==> src/rtl/dispatcher_pkg.sv <==
// Shared opcode encodings, widths and opcode-class helpers
// for the Tomasulo issue stage.
package dispatcher_pkg;

   localparam int ROB_W  = 4;
   localparam int ID_W   = 32;
   localparam int ADDR_W = 32;
   localparam int OP_W   = 6;

   typedef enum logic [OP_W-1:0] {
      OP_NOP   = 6'd0,
      OP_LUI   = 6'd1,
      OP_AUIPC = 6'd2,
      OP_JAL   = 6'd3,
      OP_JALR  = 6'd4,
      OP_BEQ   = 6'd5,
      OP_BNE   = 6'd6,
      OP_BLT   = 6'd7,
      OP_BGE   = 6'd8,
      OP_BLTU  = 6'd9,
      OP_BGEU  = 6'd10,
      OP_LB    = 6'd11,
      OP_LH    = 6'd12,
      OP_LW    = 6'd13,
      OP_LBU   = 6'd14,
      OP_LHU   = 6'd15,
      OP_SB    = 6'd16,
      OP_SH    = 6'd17,
      OP_SW    = 6'd18,
      OP_ADDI  = 6'd19,
      OP_SLTI  = 6'd20,
      OP_SLTIU = 6'd21,
      OP_XORI  = 6'd22,
      OP_ORI   = 6'd23,
      OP_ANDI  = 6'd24,
      OP_SLLI  = 6'd25,
      OP_SRLI  = 6'd26,
      OP_SRAI  = 6'd27,
      OP_ADD   = 6'd28,
      OP_SUB   = 6'd29,
      OP_SLL   = 6'd30,
      OP_SLT   = 6'd31,
      OP_SLTU  = 6'd32,
      OP_XOR   = 6'd33,
      OP_SRL   = 6'd34,
      OP_SRA   = 6'd35,
      OP_OR    = 6'd36,
      OP_AND   = 6'd37
   } op_e;

   function automatic logic is_branch(logic [OP_W-1:0] op);
      return op >= OP_BEQ && op <= OP_BGEU;
   endfunction

   function automatic logic is_store(logic [OP_W-1:0] op);
      return op >= OP_SB && op <= OP_SW;
   endfunction

   function automatic logic has_rs2(logic [OP_W-1:0] op);
      return is_branch(op) || is_store(op) ||
             (op >= OP_ADD && op <= OP_AND);
   endfunction

   function automatic logic has_rs1(logic [OP_W-1:0] op);
      return !(op == OP_NOP || op == OP_LUI ||
               op == OP_AUIPC || op == OP_JAL);
   endfunction

   function automatic logic writes_rd(logic [OP_W-1:0] op);
      return !(op == OP_NOP || is_branch(op) || is_store(op));
   endfunction

endpackage

==> src/rtl/dispatcher_reg_status_file.sv <==
// Architectural register file plus rename tag table, with
// same-cycle commit bypass on both read ports.
module reg_status_file
   import dispatcher_pkg::*;
#(
   parameter int ROB_WIDTH = ROB_W,
   parameter int ID_WIDTH  = ID_W
) (
   input  logic                 clk_i,
   input  logic                 rst_i,
   input  logic                 en_i,
   input  logic                 flush_i,
   input  logic [4:0]           rd_idx_i [2],
   output logic [ID_WIDTH-1:0]  rd_val_o [2],
   output logic [ROB_WIDTH-1:0] rd_tag_o [2],
   input  logic                 cm_en_i,
   input  logic [4:0]           cm_rd_i,
   input  logic [ROB_WIDTH-1:0] cm_tag_i,
   input  logic [ID_WIDTH-1:0]  cm_val_i,
   input  logic                 rn_en_i,
   input  logic [4:0]           rn_rd_i,
   input  logic [ROB_WIDTH-1:0] rn_tag_i
);

   logic [ID_WIDTH-1:0]  regs_q [32];
   logic [ID_WIDTH-1:0]  regs_d [32];
   logic [ROB_WIDTH-1:0] tags_q [32];
   logic [ROB_WIDTH-1:0] tags_d [32];

   always_comb begin
      for (int p = 0; p < 2; p++) begin
         rd_tag_o[p] = tags_q[rd_idx_i[p]];
         rd_val_o[p] = regs_q[rd_idx_i[p]];
         if (rd_idx_i[p] == 5'd0) begin
            rd_tag_o[p] = '0;
            rd_val_o[p] = '0;
         end else if (cm_en_i && tags_q[rd_idx_i[p]] == '0 &&
                      cm_rd_i == rd_idx_i[p]) begin
            rd_val_o[p] = cm_val_i;
         end else if (cm_en_i && tags_q[rd_idx_i[p]] != '0 &&
                      tags_q[rd_idx_i[p]] == cm_tag_i) begin
            rd_val_o[p] = cm_val_i;
            rd_tag_o[p] = '0;
         end
      end
   end

   // Rename is applied last so it wins over a same-rd commit clear.
   always_comb begin
      regs_d = regs_q;
      tags_d = tags_q;
      if (flush_i) begin
         for (int i = 0; i < 32; i++) tags_d[i] = '0;
      end
      if (cm_en_i && cm_rd_i != 5'd0) begin
         regs_d[cm_rd_i] = cm_val_i;
         if (tags_q[cm_rd_i] == cm_tag_i) tags_d[cm_rd_i] = '0;
      end
      if (rn_en_i && rn_rd_i != 5'd0) tags_d[rn_rd_i] = rn_tag_i;
   end

   always_ff @(posedge clk_i or posedge rst_i) begin
      if (rst_i) begin
         for (int i = 0; i < 32; i++) begin
            regs_q[i] <= '0;
            tags_q[i] <= '0;
         end
      end else if (en_i) begin
         regs_q <= regs_d;
         tags_q <= tags_d;
      end
   end

endmodule

==> src/rtl/dispatcher.sv <==
// Issue stage: single issue slot, ROB tag allocation and operand
// resolution through CDB / ROB / commit forwarding.
module dispatcher
   import dispatcher_pkg::*;
#(
   parameter int ROB_WIDTH  = ROB_W,
   parameter int ID_WIDTH   = ID_W,
   parameter int ADDR_WIDTH = ADDR_W,
   parameter int OP_WIDTH   = OP_W
) (
   input  logic                  clk_in,
   input  logic                  rst_in,
   input  logic                  rdy_in,
   input  logic                  instqueue_dispatcher_en_in,
   input  logic [OP_WIDTH-1:0]   instqueue_dispatcher_opcode_in,
   input  logic [4:0]            instqueue_dispatcher_rd_in,
   input  logic [4:0]            instqueue_dispatcher_rs1_in,
   input  logic [4:0]            instqueue_dispatcher_rs2_in,
   input  logic [ID_WIDTH-1:0]   instqueue_dispatcher_imm_in,
   input  logic [ADDR_WIDTH-1:0] instqueue_dispatcher_pc_in,
   output logic                  dispatcher_instqueue_rdy_out,
   input  logic                  rs_dispatcher_rdy_in,
   output logic                  dispatcher_rs_en_out,
   output logic [ID_WIDTH-1:0]   dispatcher_rs_a_out,
   output logic [ID_WIDTH-1:0]   dispatcher_rs_vj_out,
   output logic [ID_WIDTH-1:0]   dispatcher_rs_vk_out,
   output logic [ROB_WIDTH-1:0]  dispatcher_rs_qj_out,
   output logic [ROB_WIDTH-1:0]  dispatcher_rs_qk_out,
   output logic [ROB_WIDTH-1:0]  dispatcher_rs_dest_out,
   output logic [ADDR_WIDTH-1:0] dispatcher_rs_pc_out,
   output logic [OP_WIDTH-1:0]   dispatcher_rs_opcode_out,
   input  logic                  rob_dispatcher_rdy_in,
   input  logic [ROB_WIDTH-1:0]  rob_dispatcher_tag_in,
   output logic                  dispatcher_rob_en_out,
   output logic [4:0]            dispatcher_rob_rd_out,
   output logic [OP_WIDTH-1:0]   dispatcher_rob_opcode_out,
   output logic [ADDR_WIDTH-1:0] dispatcher_rob_pc_out,
   output logic [ROB_WIDTH-1:0]  dispatcher_rob_qj_out,
   output logic [ROB_WIDTH-1:0]  dispatcher_rob_qk_out,
   input  logic                  rob_dispatcher_vj_rdy_in,
   input  logic                  rob_dispatcher_vk_rdy_in,
   input  logic [ID_WIDTH-1:0]   rob_dispatcher_vj_in,
   input  logic [ID_WIDTH-1:0]   rob_dispatcher_vk_in,
   input  logic                  rob_commit_en_in,
   input  logic [4:0]            rob_commit_rd_in,
   input  logic [ROB_WIDTH-1:0]  rob_commit_tag_in,
   input  logic [ID_WIDTH-1:0]   rob_commit_value_in,
   input  logic                  rob_rst_in,
   input  logic [ROB_WIDTH-1:0]  cdb_alu_b_in,
   input  logic [ROB_WIDTH-1:0]  cdb_lbuffer_b_in,
   input  logic [ID_WIDTH-1:0]   cdb_alu_result_in,
   input  logic [ID_WIDTH-1:0]   cdb_lbuffer_result_in
);

   logic                  slot_v_q, slot_v_d;
   logic [OP_WIDTH-1:0]   op_q, op_d;
   logic [4:0]            rd_q, rd_d;
   logic [4:0]            rs1_q, rs1_d;
   logic [4:0]            rs2_q, rs2_d;
   logic [ID_WIDTH-1:0]   imm_q, imm_d;
   logic [ADDR_WIDTH-1:0] pc_q, pc_d;

   logic       fire, accept, load, flush;
   logic [4:0] rd_eff;

   logic [4:0]           ridx [2];
   logic [ID_WIDTH-1:0]  rval [2];
   logic [ROB_WIDTH-1:0] rtag [2];
   logic [ID_WIDTH-1:0]  rob_v [2];
   logic                 rob_r [2];
   logic [ID_WIDTH-1:0]  opv [2];
   logic [ROB_WIDTH-1:0] opq [2];

   assign flush  = rob_rst_in & rdy_in;
   assign fire   = slot_v_q & rs_dispatcher_rdy_in &
                   rob_dispatcher_rdy_in & !rob_rst_in &
                   rdy_in & !rst_in;
   assign accept = rdy_in & !rob_rst_in & !rst_in &
                   (!slot_v_q | fire);
   assign load   = accept & instqueue_dispatcher_en_in;
   assign rd_eff = writes_rd(op_q) ? rd_q : 5'd0;

   assign dispatcher_instqueue_rdy_out = accept;

   always_comb begin
      slot_v_d = slot_v_q;
      op_d     = op_q;
      rd_d     = rd_q;
      rs1_d    = rs1_q;
      rs2_d    = rs2_q;
      imm_d    = imm_q;
      pc_d     = pc_q;
      if (load) begin
         slot_v_d = 1'b1;
         op_d     = instqueue_dispatcher_opcode_in;
         rd_d     = instqueue_dispatcher_rd_in;
         rs1_d    = instqueue_dispatcher_rs1_in;
         rs2_d    = instqueue_dispatcher_rs2_in;
         imm_d    = instqueue_dispatcher_imm_in;
         pc_d     = instqueue_dispatcher_pc_in;
      end else if (fire || flush) begin
         slot_v_d = 1'b0;
      end
   end

   always_ff @(posedge clk_in or posedge rst_in) begin
      if (rst_in) begin
         slot_v_q <= 1'b0;
         op_q     <= '0;
         rd_q     <= '0;
         rs1_q    <= '0;
         rs2_q    <= '0;
         imm_q    <= '0;
         pc_q     <= '0;
      end else if (rdy_in) begin
         slot_v_q <= slot_v_d;
         op_q     <= op_d;
         rd_q     <= rd_d;
         rs1_q    <= rs1_d;
         rs2_q    <= rs2_d;
         imm_q    <= imm_d;
         pc_q     <= pc_d;
      end
   end

   assign ridx[0]  = rs1_q;
   assign ridx[1]  = rs2_q;
   assign rob_v[0] = rob_dispatcher_vj_in;
   assign rob_v[1] = rob_dispatcher_vk_in;
   assign rob_r[0] = rob_dispatcher_vj_rdy_in;
   assign rob_r[1] = rob_dispatcher_vk_rdy_in;

   reg_status_file #(
      .ROB_WIDTH (ROB_WIDTH),
      .ID_WIDTH  (ID_WIDTH)
   ) u_rsf (
      .clk_i    (clk_in),
      .rst_i    (rst_in),
      .en_i     (rdy_in),
      .flush_i  (rob_rst_in),
      .rd_idx_i (ridx),
      .rd_val_o (rval),
      .rd_tag_o (rtag),
      .cm_en_i  (rob_commit_en_in),
      .cm_rd_i  (rob_commit_rd_in),
      .cm_tag_i (rob_commit_tag_in),
      .cm_val_i (rob_commit_value_in),
      .rn_en_i  (fire),
      .rn_rd_i  (rd_eff),
      .rn_tag_i (rob_dispatcher_tag_in)
   );

   // A pending tag is cleared by any same-cycle broadcast so the RS
   // never latches a tag whose result it has already missed.
   always_comb begin
      for (int p = 0; p < 2; p++) begin
         opv[p] = rval[p];
         opq[p] = rtag[p];
         if (rtag[p] != '0) begin
            if (cdb_alu_b_in == rtag[p]) begin
               opv[p] = cdb_alu_result_in;
               opq[p] = '0;
            end else if (cdb_lbuffer_b_in == rtag[p]) begin
               opv[p] = cdb_lbuffer_result_in;
               opq[p] = '0;
            end else if (rob_r[p]) begin
               opv[p] = rob_v[p];
               opq[p] = '0;
            end else begin
               opv[p] = '0;
            end
         end
      end
      if (!has_rs1(op_q)) begin
         opv[0] = '0;
         opq[0] = '0;
      end
      if (!has_rs2(op_q)) begin
         opv[1] = '0;
         opq[1] = '0;
      end
   end

   assign dispatcher_rs_en_out      = fire;
   assign dispatcher_rs_a_out       = imm_q;
   assign dispatcher_rs_vj_out      = opv[0];
   assign dispatcher_rs_vk_out      = opv[1];
   assign dispatcher_rs_qj_out      = opq[0];
   assign dispatcher_rs_qk_out      = opq[1];
   assign dispatcher_rs_dest_out    = rob_dispatcher_tag_in;
   assign dispatcher_rs_pc_out      = pc_q;
   assign dispatcher_rs_opcode_out  = op_q;

   assign dispatcher_rob_en_out     = fire;
   assign dispatcher_rob_rd_out     = rd_eff;
   assign dispatcher_rob_opcode_out = op_q;
   assign dispatcher_rob_pc_out     = pc_q;
   assign dispatcher_rob_qj_out     = rtag[0];
   assign dispatcher_rob_qk_out     = rtag[1];

endmodule

==> config.mk <==
export PLATFORM = ihp-sg13g2
export DESIGN_NAME = dispatcher
export DESIGN_NICKNAME = d
export VERILOG_FILES = /design/src/rtl/dispatcher_pkg.sv /design/src/rtl/dispatcher_reg_status_file.sv /design/src/rtl/dispatcher.sv
export SDC_FILE = /design/constraint.sdc
export NUM_CORES = 2
export LEC_CHECK = 0
export ABC_AREA = 1
export BUFFER_PORTS_ARGS = -buffer_cell sg13g2_buf_2
export CORE_UTILIZATION = 25
export CTS_CLUSTER_SIZE = 8
export DETAILED_ROUTE_END_ITERATION = 8
export SLEW_MARGIN = 20
export SYNTH_ARGS = -nofsm -noshare
export SYNTH_HDL_FRONTEND = slang
export SYNTH_SLANG_ARGS = --single-unit
export TNS_END_PERCENT = 20
==> constraint.sdc <==
create_clock -name clk_in -period 31.1 [get_ports clk_in]
set_clock_uncertainty 0.2 [all_clocks]
set_input_delay 9.33 -clock clk_in [delete_from_list [all_inputs] [get_ports clk_in]]
set_output_delay 9.33 -clock clk_in [all_outputs]
set_load 0.005 [all_outputs]
==> ihp-sg13g2_excerpts/config.mk <==
# Excerpt of ihp-sg13g2/config.mk
# A value set with ?= is a default, which the design's own settings replace.
export DONT_USE_CELLS += \
sg13g2_lgcp_1 \
sg13g2_sighold \
sg13g2_slgcp_1 \
sg13g2_dfrbp_2
export CORE_MARGIN ?= 17.5
export PLACE_DENSITY ?= 0.65
export MIN_ROUTING_LAYER    ?= Metal2
export MAX_ROUTING_LAYER    ?= Metal5
==> ihp-sg13g2_excerpts/tech.lef <==
# Excerpt of ihp-sg13g2/lef/sg13g2_tech.lef
LAYER Metal2
  TYPE ROUTING ;
  DIRECTION VERTICAL ;
  PITCH 0.48 ;
  WIDTH 0.20 ;
END Metal2
LAYER Metal3
  TYPE ROUTING ;
  DIRECTION HORIZONTAL ;
  PITCH 0.42 ;
  WIDTH 0.20 ;
END Metal3
LAYER Metal4
  TYPE ROUTING ;
  DIRECTION VERTICAL ;
  PITCH 0.48 ;
  WIDTH 0.20 ;
END Metal4
LAYER Metal5
  TYPE ROUTING ;
  DIRECTION HORIZONTAL ;
  PITCH 0.42 ;
  WIDTH 0.20 ;
END Metal5
# Excerpt of ihp-sg13g2/lef/sg13g2_stdcell.lef
SITE CoreSite
  CLASS CORE ;
  SIZE 0.48 BY 3.78 ;
END CoreSite
==> ihp-sg13g2_excerpts/setRC.tcl <==
# Excerpt of ihp-sg13g2/setRC.tcl
# Resistance in kohm and capacitance in pF, per um of wire. Final timing uses extracted values instead.
set_layer_rc -layer Metal2 -resistance 2.53519E-03 -capacitance 1.69121E-04
set_layer_rc -layer Metal3 -resistance 1.54329E-03 -capacitance 1.82832E-04
set_layer_rc -layer Metal4 -resistance 6.31424E-04 -capacitance 1.66454E-04
set_layer_rc -layer Metal5 -resistance 6.84051E-04 -capacitance 8.57431E-05
set_wire_rc -signal -resistance 2.07259E-03 -capacitance 1.73072E-04
set_wire_rc -clock -resistance 2.48603E-03 -capacitance 1.44812E-04
==> ihp-sg13g2_excerpts/cells.lib <==
/* Excerpt of the cell library that the flow read, with its values unchanged. Cells: for some kinds
   of gate, the type with the most total area after synthesis. Some cells of the worst setup path
   after synthesis are included. Delay tables are given for some arcs of that path. Further tables
   are examples, with their first few index points only. Other cells, attributes and tables are
   omitted. */
/* ihp-sg13g2/lib/sg13g2_stdcell_typ_1p20V_25C.lib */
library (sg13g2_stdcell_typ_1p20V_25C) {
  delay_model : table_lookup;
  capacitive_load_unit (1,pf);
  leakage_power_unit : "1pW";
  time_unit : "1ns";
  voltage_unit : "1V";
  input_threshold_pct_fall : 50;
  input_threshold_pct_rise : 50;
  nom_temperature : 25;
  nom_voltage : 1.2;
  output_threshold_pct_fall : 50;
  output_threshold_pct_rise : 50;
  slew_lower_threshold_pct_fall : 20;
  slew_lower_threshold_pct_rise : 20;
  slew_upper_threshold_pct_fall : 80;
  slew_upper_threshold_pct_rise : 80;
  operating_conditions (sg13g2_stdcell_typ_1p20V_25C) {
    process : 1;
    temperature : 25;
    voltage : 1.2;
  }
  power_lut_template (POWER_7x7ds1) {
    variable_1 : input_transition_time;
    variable_2 : total_output_net_capacitance;
  }
  lu_table_template (TIMING_DELAY_7x7ds1) {
    variable_1 : input_net_transition;
    variable_2 : total_output_net_capacitance;
  }
  power_lut_template (passive_POWER_7x1ds1) {
    variable_1 : input_transition_time;
  }
  cell (sg13g2_buf_8) {
    area : 23.5872;
    pin (X) {
      direction : "output";
      function : "A";
      max_capacitance : 2.4;
      timing () {
        related_pin : "A";
        timing_sense : positive_unate;
        timing_type : combinational;
        cell_rise (TIMING_DELAY_7x7ds1) {
          index_1 ("0.0186, 0.0966, 0.174, 0.3294, 0.6408, 1.263, 2.5074");
          index_2 ("0.001, 0.1872, 0.312, 0.5184, 0.864, 1.44, 2.4");
          values ( \
            "0.0558704, 0.128711, 0.172578, 0.244419, 0.365035, 0.565099, 0.898737", \
            "0.0936785, 0.167695, 0.211413, 0.283443, 0.403843, 0.604508, 0.938082", \
            "0.118276, 0.194256, 0.23788, 0.309986, 0.430223, 0.630608, 0.964049", \
            "0.153844, 0.234287, 0.277558, 0.348997, 0.468887, 0.668695, 1.00243", \
            "0.202884, 0.292883, 0.335451, 0.406911, 0.526009, 0.725633, 1.05896", \
            "0.269509, 0.377137, 0.419155, 0.489546, 0.608051, 0.806617, 1.13888", \
            "0.359444, 0.487487, 0.536873, 0.606497, 0.725066, 0.923544, 1.25452" \
          );
        }
      }
    }
    pin (A) {
      direction : "input";
      capacitance : 0.00856578;
    }
  }
  cell (sg13g2_dfrbpq_1) {
    area : 48.9888;
    cell_leakage_power : 510.516;
    pin (Q) {
      direction : "output";
      function : "IQ";
      max_capacitance : 0.3;
    }
    pin (CLK) {
      direction : "input";
      capacitance : 0.00276968;
      internal_power () {
        rise_power (passive_POWER_7x1ds1) {
          index_1 ("0.0186, 0.0966");
          values ( \
            "0.0110468, 0.0106605" \
          );
        }
      }
    }
    pin (D) {
      direction : "input";
      capacitance : 0.00141962;
    }
    pin (RESET_B) {
      direction : "input";
      capacitance : 0.00508666;
    }
    ff (IQ,IQN) {
      clear : "RESET_B'";
      clocked_on : "CLK";
      next_state : "D";
    }
  }
  cell (sg13g2_inv_4) {
    area : 10.8864;
    pin (Y) {
      direction : "output";
      function : "!(A)";
      max_capacitance : 1.2;
      timing () {
        related_pin : "A";
        timing_sense : negative_unate;
        timing_type : combinational;
        cell_fall (TIMING_DELAY_7x7ds1) {
          index_1 ("0.0186, 0.0966, 0.174, 0.3294, 0.6408, 1.263, 2.5074");
          index_2 ("0.001, 0.0936, 0.156, 0.2592, 0.432, 0.72, 1.2");
          values ( \
            "0.0162646, 0.0721143, 0.106943, 0.164463, 0.260761, 0.421334, 0.688736", \
            "0.0319803, 0.117677, 0.155566, 0.214491, 0.310953, 0.471342, 0.73874", \
            "0.0399339, 0.151627, 0.196367, 0.260684, 0.359729, 0.520436, 0.787565", \
            "0.0498548, 0.202455, 0.260076, 0.338028, 0.4494, 0.616963, 0.884761", \
            "0.0632911, 0.277363, 0.355427, 0.458509, 0.59727, 0.791468, 1.07765", \
            "0.0809626, 0.381209, 0.492814, 0.63427, 0.822692, 1.06998, 1.41155", \
            "0.10351, 0.516585, 0.67809, 0.883321, 1.14304, 1.48649, 1.93155" \
          );
        }
      }
    }
    pin (A) {
      direction : "input";
      capacitance : 0.0112211;
    }
  }
  cell (sg13g2_nand2_1) {
    area : 7.2576;
    cell_leakage_power : 81.2456;
    pin (Y) {
      direction : "output";
      function : "!(A*B)";
      max_capacitance : 0.3;
    }
    pin (A) {
      direction : "input";
      capacitance : 0.00288593;
    }
    pin (B) {
      direction : "input";
      capacitance : 0.00297812;
    }
  }
  cell (sg13g2_nor4_2) {
    area : 21.7728;
    pin (Y) {
      direction : "output";
      function : "!(A+B+C+D)";
      max_capacitance : 0.6;
      timing () {
        related_pin : "A";
        timing_sense : negative_unate;
        timing_type : combinational;
        cell_rise (TIMING_DELAY_7x7ds1) {
          index_1 ("0.0186, 0.0966, 0.174, 0.3294, 0.6408, 1.263, 2.5074");
          index_2 ("0.001, 0.0468, 0.078, 0.1296, 0.216, 0.36, 0.6");
          values ( \
            "0.111204, 0.386114, 0.570494, 0.875226, 1.38517, 2.23498, 3.65122", \
            "0.13666, 0.41212, 0.597162, 0.9026, 1.41326, 2.26325, 3.67965", \
            "0.153314, 0.431654, 0.616906, 0.92241, 1.43355, 2.28362, 3.69974", \
            "0.175937, 0.465974, 0.651832, 0.95763, 1.47227, 2.31937, 3.73643", \
            "0.202236, 0.523651, 0.715443, 1.02435, 1.53574, 2.3867, 3.80406", \
            "0.226634, 0.61119, 0.819002, 1.14323, 1.66535, 2.51877, 3.93516", \
            "0.251214, 0.738489, 0.981652, 1.3404, 1.89618, 2.77534, 4.20275" \
          );
        }
      }
    }
    pin (A) {
      direction : "input";
      capacitance : 0.00575888;
    }
    pin (B) {
      direction : "input";
      capacitance : 0.00571716;
    }
    pin (C) {
      direction : "input";
      capacitance : 0.00567206;
    }
    pin (D) {
      direction : "input";
      capacitance : 0.00553397;
    }
  }
  cell (sg13g2_o21ai_1) {
    area : 9.072;
    cell_leakage_power : 126.64;
    pin (Y) {
      direction : "output";
      function : "!((A1+A2)*B1)";
      max_capacitance : 0.3;
      internal_power () {
        related_pin : "B1";
        rise_power (POWER_7x7ds1) {
          index_1 ("0.0186, 0.0966, 0.174");
          index_2 ("0.001, 0.0234");
          values ( \
            "0.00172614, 0.00224959", \
            "0.00156982, 0.00200902", \
            "0.00172095, 0.00186158" \
          );
        }
      }
    }
    pin (A1) {
      direction : "input";
      capacitance : 0.00337155;
    }
    pin (A2) {
      direction : "input";
      capacitance : 0.0033406;
    }
    pin (B1) {
      direction : "input";
      capacitance : 0.00320963;
    }
  }
}
[The excerpt's cells in the synthesized netlist]
Instances and area
  dfrbpq_1: number 1206, area 59080.5 sq um
  o21ai_1: number 1779, area 16139.1 sq um
  nand2_1: number 1726, area 12526.6 sq um
  buf_8: number 59, area 1391.6 sq um
  inv_4: number 6, area 65.3 sq um
  nor4_2: number 1, area 21.8 sq um
  other types (32): number 4354, area 39336.9 sq um
  all cells: number 9131, area 128561.9 sq um

[Cell delays on the worst setup path before layout]
OpenSTA, ideal clock, no wires.
Start of the path
  path kind: input to output
  input arrival: 9.3300 ns
Arc by arc
  inv_1: arc A->Y, edge in and out fall->rise, input transition 0.0000 ns, fanout 3, output load 0.0118 pF, arc delay 0.0444 ns
  nand2_1: arc B->Y, edge in and out rise->fall, input transition 0.0522 ns, fanout 1, output load 0.0028 pF, arc delay 0.0538 ns
  nand2_1: arc A->Y, edge in and out fall->rise, input transition 0.0323 ns, fanout 1, output load 0.0023 pF, arc delay 0.0303 ns
  nor2b_1: arc B_N->Y, edge in and out rise->rise, input transition 0.0301 ns, fanout 1, output load 0.0031 pF, arc delay 0.0891 ns
  nand3_1: arc C->Y, edge in and out rise->fall, input transition 0.0470 ns, fanout 1, output load 0.0084 pF, arc delay 0.1120 ns
  buf_8: arc A->X, edge in and out fall->fall, input transition 0.0960 ns, fanout 7, output load 0.0196 pF, arc delay 0.1066 ns
  nand3_1: arc A->Y, edge in and out fall->rise, input transition 0.0256 ns, fanout 1, output load 0.0039 pF, arc delay 0.0361 ns
  buf_4: arc A->X, edge in and out rise->rise, input transition 0.0403 ns, fanout 4, output load 0.0253 pF, arc delay 0.1024 ns
  inv_4: arc A->Y, edge in and out rise->fall, input transition 0.0429 ns, fanout 2, output load 0.0108 pF, arc delay 0.0281 ns
  nor4_2: arc A->Y, edge in and out fall->rise, input transition 0.0187 ns, fanout 1, output load 0.0039 pF, arc delay 0.1284 ns
  buf_4: arc A->X, edge in and out rise->rise, input transition 0.0960 ns, fanout 6, output load 0.0164 pF, arc delay 0.1251 ns
  and2_1: arc A->X, edge in and out rise->rise, input transition 0.0368 ns, fanout 1, output load 0.0087 pF, arc delay 0.0976 ns
  buf_8: arc A->X, edge in and out rise->rise, input transition 0.0491 ns, fanout 5, output load 0.0320 pF, arc delay 0.0829 ns
  buf_8: arc A->X, edge in and out rise->rise, input transition 0.0306 ns, fanout 10, output load 0.0293 pF, arc delay 0.0728 ns
  nand2_1: arc A->Y, edge in and out rise->fall, input transition 0.0285 ns, fanout 1, output load 0.0060 pF, arc delay 0.0545 ns
  a21oi_2: arc A2->Y, edge in and out fall->rise, input transition 0.0520 ns, fanout 1, output load 0.0050 pF, arc delay 0.0748 ns
End of the path
  data arrival time: 10.5688 ns
  required time: 21.5700 ns
  slack: 11.0012 ns

==> impl_metrics.toml <==
[route]
ant_nets = 0
wl_metal3_mm = 211.4
wl_per_cell_um = 44.83
via_per_inst = 7.563
wl_metal4_mm = 48.50
dr.pass1.iters = 5
drtIter0Drc = 8251
drcViolationCount = 0
routed_wl_mm = 458.0
wl_metal2_mm = 192.6
num_vias = 77260

[synth]
netlist_area_um2 = 128600
synth_comb_area_leader = "compound AO/OA/AOI/OAI gates"
synth_mux_area_share_pct = 0.9173
synth_xor_area_share_pct = 0.2145
synth.yosys.seq_area_share_pct = 45.95
synth_cells = 9131
synth_cell_types = 38
synth_compound_area_share_pct = 25.79
synth_warnings = 1
syn_nets = 9407
ys_ff_latch = 1206
synth-simple-area-share_pct = 17.81
syn-mean-instance-area_um2 = 14.08

[worst_setup_path]
required_ns = 21.57
cp_top_family = "buffers and inverters"
critical_path.max_stage_delay_ns = 0.31
critical_path.cell_chain = "buf_2 -> inv_1 -> nand2_1 -> a21oi_2 -> nand3_1 -> nand3_1 -> xnor2_1 -> nor2_2 -> nand2_2 -> buf_1 -> buf_1 -> buf_1 -> buf_1 -> nand2_2 -> nand3_1 -> nand2_2 -> a21oi_2 -> buf_2"
cp-end-kind = "output port"
cp_slowest_cell = "nand3_1"
critPathKind = "input pin to output port"
critPathMaxFanout = 8
crit_path_start_kind = "input pin"
rr_worst_depth = 13
cp_num_cells = 18
crit_top_cell = "buf_1"
arrival_ns = 12.01
path_buf_inv = 7

[die]
die_h_um = 752.2
rows = 189
n_tap_cell = 0
die_area_um2 = 565800
die_x_um = 752.2
core-area_um2 = 512000
pin_count = 476
start_util_pct = 25.11

[grt]
antenna_found_initial = 16
grt_busiest_layer = "Metal2"
grtUsagemetal4_pct = 1.371
grt_util_metal3_pct = 16.86
grt_overflow = 0
grt_pass1_wl_mm = 627.4
grtUsageTotal_pct = 9.905
grt_max_degree = 17
first_global_vias = 71360
use_metal2_pct = 21.55

[finish]
drive_above_1_share_pct = 8.780
final_cell_mix = "o21ai_1 (1,779), nand2_1 (1,726), buf_1 (1,401), dfrbpq_1 (1,206), a21oi_1 (989)"
area_growth_pct = 11.64
fill_cells = 34650
final_common_cell = "o21ai_1"
final_area_um2 = 143600
seqCellArea_um2 = 59080
multi_input_area_um2 = 57520
nets = 10480
antennaDiodeCount = 0

[cts]
ctsResizeCount = 0
postCtsSetupBuffers = 0
clk_pin_slew_worst_paths_ns = 0.02
cts_root_buf = "buf_16"
cts.path.max_buffers = 4
hold_buffers = 0
cts_buffers = 200
cts_sinks = 1206
cts_tree = "built"
htreeDepth = 5
clkLatencyLatePin_ns = 0.44

[sta]
slew_violations = 0
fmax_mhz = 46.42
setup_viol = 0
final.setup.tns_ns = 0
hold_violations = 0
grt_setup_unrepaired = "no"
drv_fanout = 1
max-slew-margin-rel_pct = 56.16
worst_slew_pin_slew_ns = 1.099
period_share_pct = 69.27
timing.final.crit_period_ns = 21.54

[power_and_ir_drop]
p_leak_nw = 23700
peakVddDrop_mv = 3.286
swShare_pct = 27.47
p_comb_share_pct = 21.8
p_seq_share_pct = 48.3
power_density_nw_per_um2 = 35.34
clock_power_share_pct = 29.9
p_sw_mw = 1.394
p_int_mw = 3.656

[run]
drv_cap = 0

[placement]
place_hpwl_mm = 363.3
portBuffers = 475
routabilityCongestion = 0.5966
dpl-instance-area_um2 = 134100

[hold_path]
min_path_type = "register to register"
hold_depth = 2

[status]
status = "finished, violations left"
violations = "max-fanout violations"
sequential cells by signal (all words and copies together) (netlist names):
register                   flops
slot_v_q                       1
rd_q                           5
dispatcher_rob_opcode_out      6
u_rsf.regs_q                 992
dispatcher_rob_pc_out         32
u_rsf.tags_q                 128
rs1_q                          5
rs2_q                          5
dispatcher_rs_a_out           32
worst register-to-register path, stage by stage, from the launching register on:
cell      delay (ns)
dfrbpq_1        0.27
nor3_1          0.21
nand2_2         0.13
inv_4           0.09
nand3_1         0.08
nand3_1         0.13
nor2_1          0.09
nor3_1          0.27
a21oi_1         0.41
nand2_2         0.17
nor2_1          0.20
nor3_1          0.36
nor2_1          0.13
o21ai_1         0.10
kinds of logic (layout without fill, tap and decap cells):
group	count (synthesis)	after routing
compound gates	3452	3452
mux	65	65
simple gates	2859	2859
flops	1206	1206
buf+inv	1530	2615
xor+xnor	19	19
final timing paths:
| path | from | endpoint | slack, ns |
|---|---|---|---|
| hold / removal | u_rsf.regs_q[27] | u_rsf.regs_q[27] | 0.09 |
| setup / recovery | rob_commit_tag_in[0] | dispatcher_rs_vk_out[5] | 9.56 |
| hold reg to reg | u_rsf.regs_q[27] | u_rsf.regs_q[27] | 0.09 |
| min in group asynchronous | rst_in | u_rsf.tags_q[88] | 9.08 |
| max in group asynchronous | rst_in | u_rsf.regs_q[756] | 19.06 |
| setup reg to reg | dispatcher_rob_opcode_out[3] | u_rsf.tags_q[83] | 28.13 |
final cells by class:
cell class	instances	share of cell area [%]
inverter	528	2.070
clock inverter	1	0.005056
timing repair buffer	1877	10.09
clock buffer	209	6.604
sequential	1206	41.16
multi-input combinational	6395	40.07
synthesized netlist by cell type (all sizes together):
| cell type | count | area, um2 |
|---|---|---|
| a21o | 13 | 165.1 |
| a21oi | 1053 | 9901 |
| a221oi | 99 | 1437 |
| a22oi | 508 | 5511 |
| and2 | 25 | 226.8 |
| and3 | 5 | 63.50 |
| buf | 1002 | 9005 |
| dfrbpq | 1206 | 59080 |
| inv | 528 | 2972 |
| mux2 | 65 | 1179 |
| nand2 | 1818 | 13530 |
| nand2b | 88 | 803.8 |
| nand3 | 518 | 4699 |
| nand3b | 6 | 76.20 |
| nand4 | 18 | 196.0 |
| nor2 | 220 | 1691 |
| nor2b | 37 | 339.3 |
| nor3 | 81 | 792.9 |
| nor4 | 41 | 457.2 |
| o21ai | 1779 | 16140 |
| or2 | 1 | 9.072 |
| or3 | 1 | 12.70 |
| xnor2 | 15 | 217.7 |
| xor2 | 4 | 58.06 |
power by group through the flow:
stage | registers, mW | clock network, mW | logic (mW)
floorplan | 2.58 | 0 | 0.670
global placement | 2.46 | 0 | 1.06
detailed placement | 2.46 | 0 | 1.07
CTS | 2.44 | 1.48 | 1.07
global route | 2.46 | 1.54 | 1.18
finish | 2.45 | 1.52 | 1.11
through the flow:
| stage | worst slack [ns] | hold WS [ns] | power, mW | cells | utilization, % |
|---|---|---|---|---|---|
| final | 9.556 | 0.08674 | 5.073 | 10220 | 28.04 |
| after global routing | 9.413 | 0.09426 | 5.185 | 10220 | 28.04 |
| after CTS | 9.693 | 0.08871 | 4.996 | 10220 | 28.04 |
| after detailed placement | 9.706 | 0.08100 | 3.523 | 10010 | 26.19 |
| after global placement | 9.751 | 0.07751 | 3.515 | 10010 | 26.19 |
| after floorplan | 1.183 | 0.06788 | 3.253 | 9131 | - |
routing by layer:
metal / share of wire (%) / up-vias
Metal3: 46 / 4982
Metal2: 42 / 37490
Metal1: - / 34460
Metal4: 11 / 334
Metal5: 1.2 / -
No activity file was read; power rests on OpenSTA's default activity.
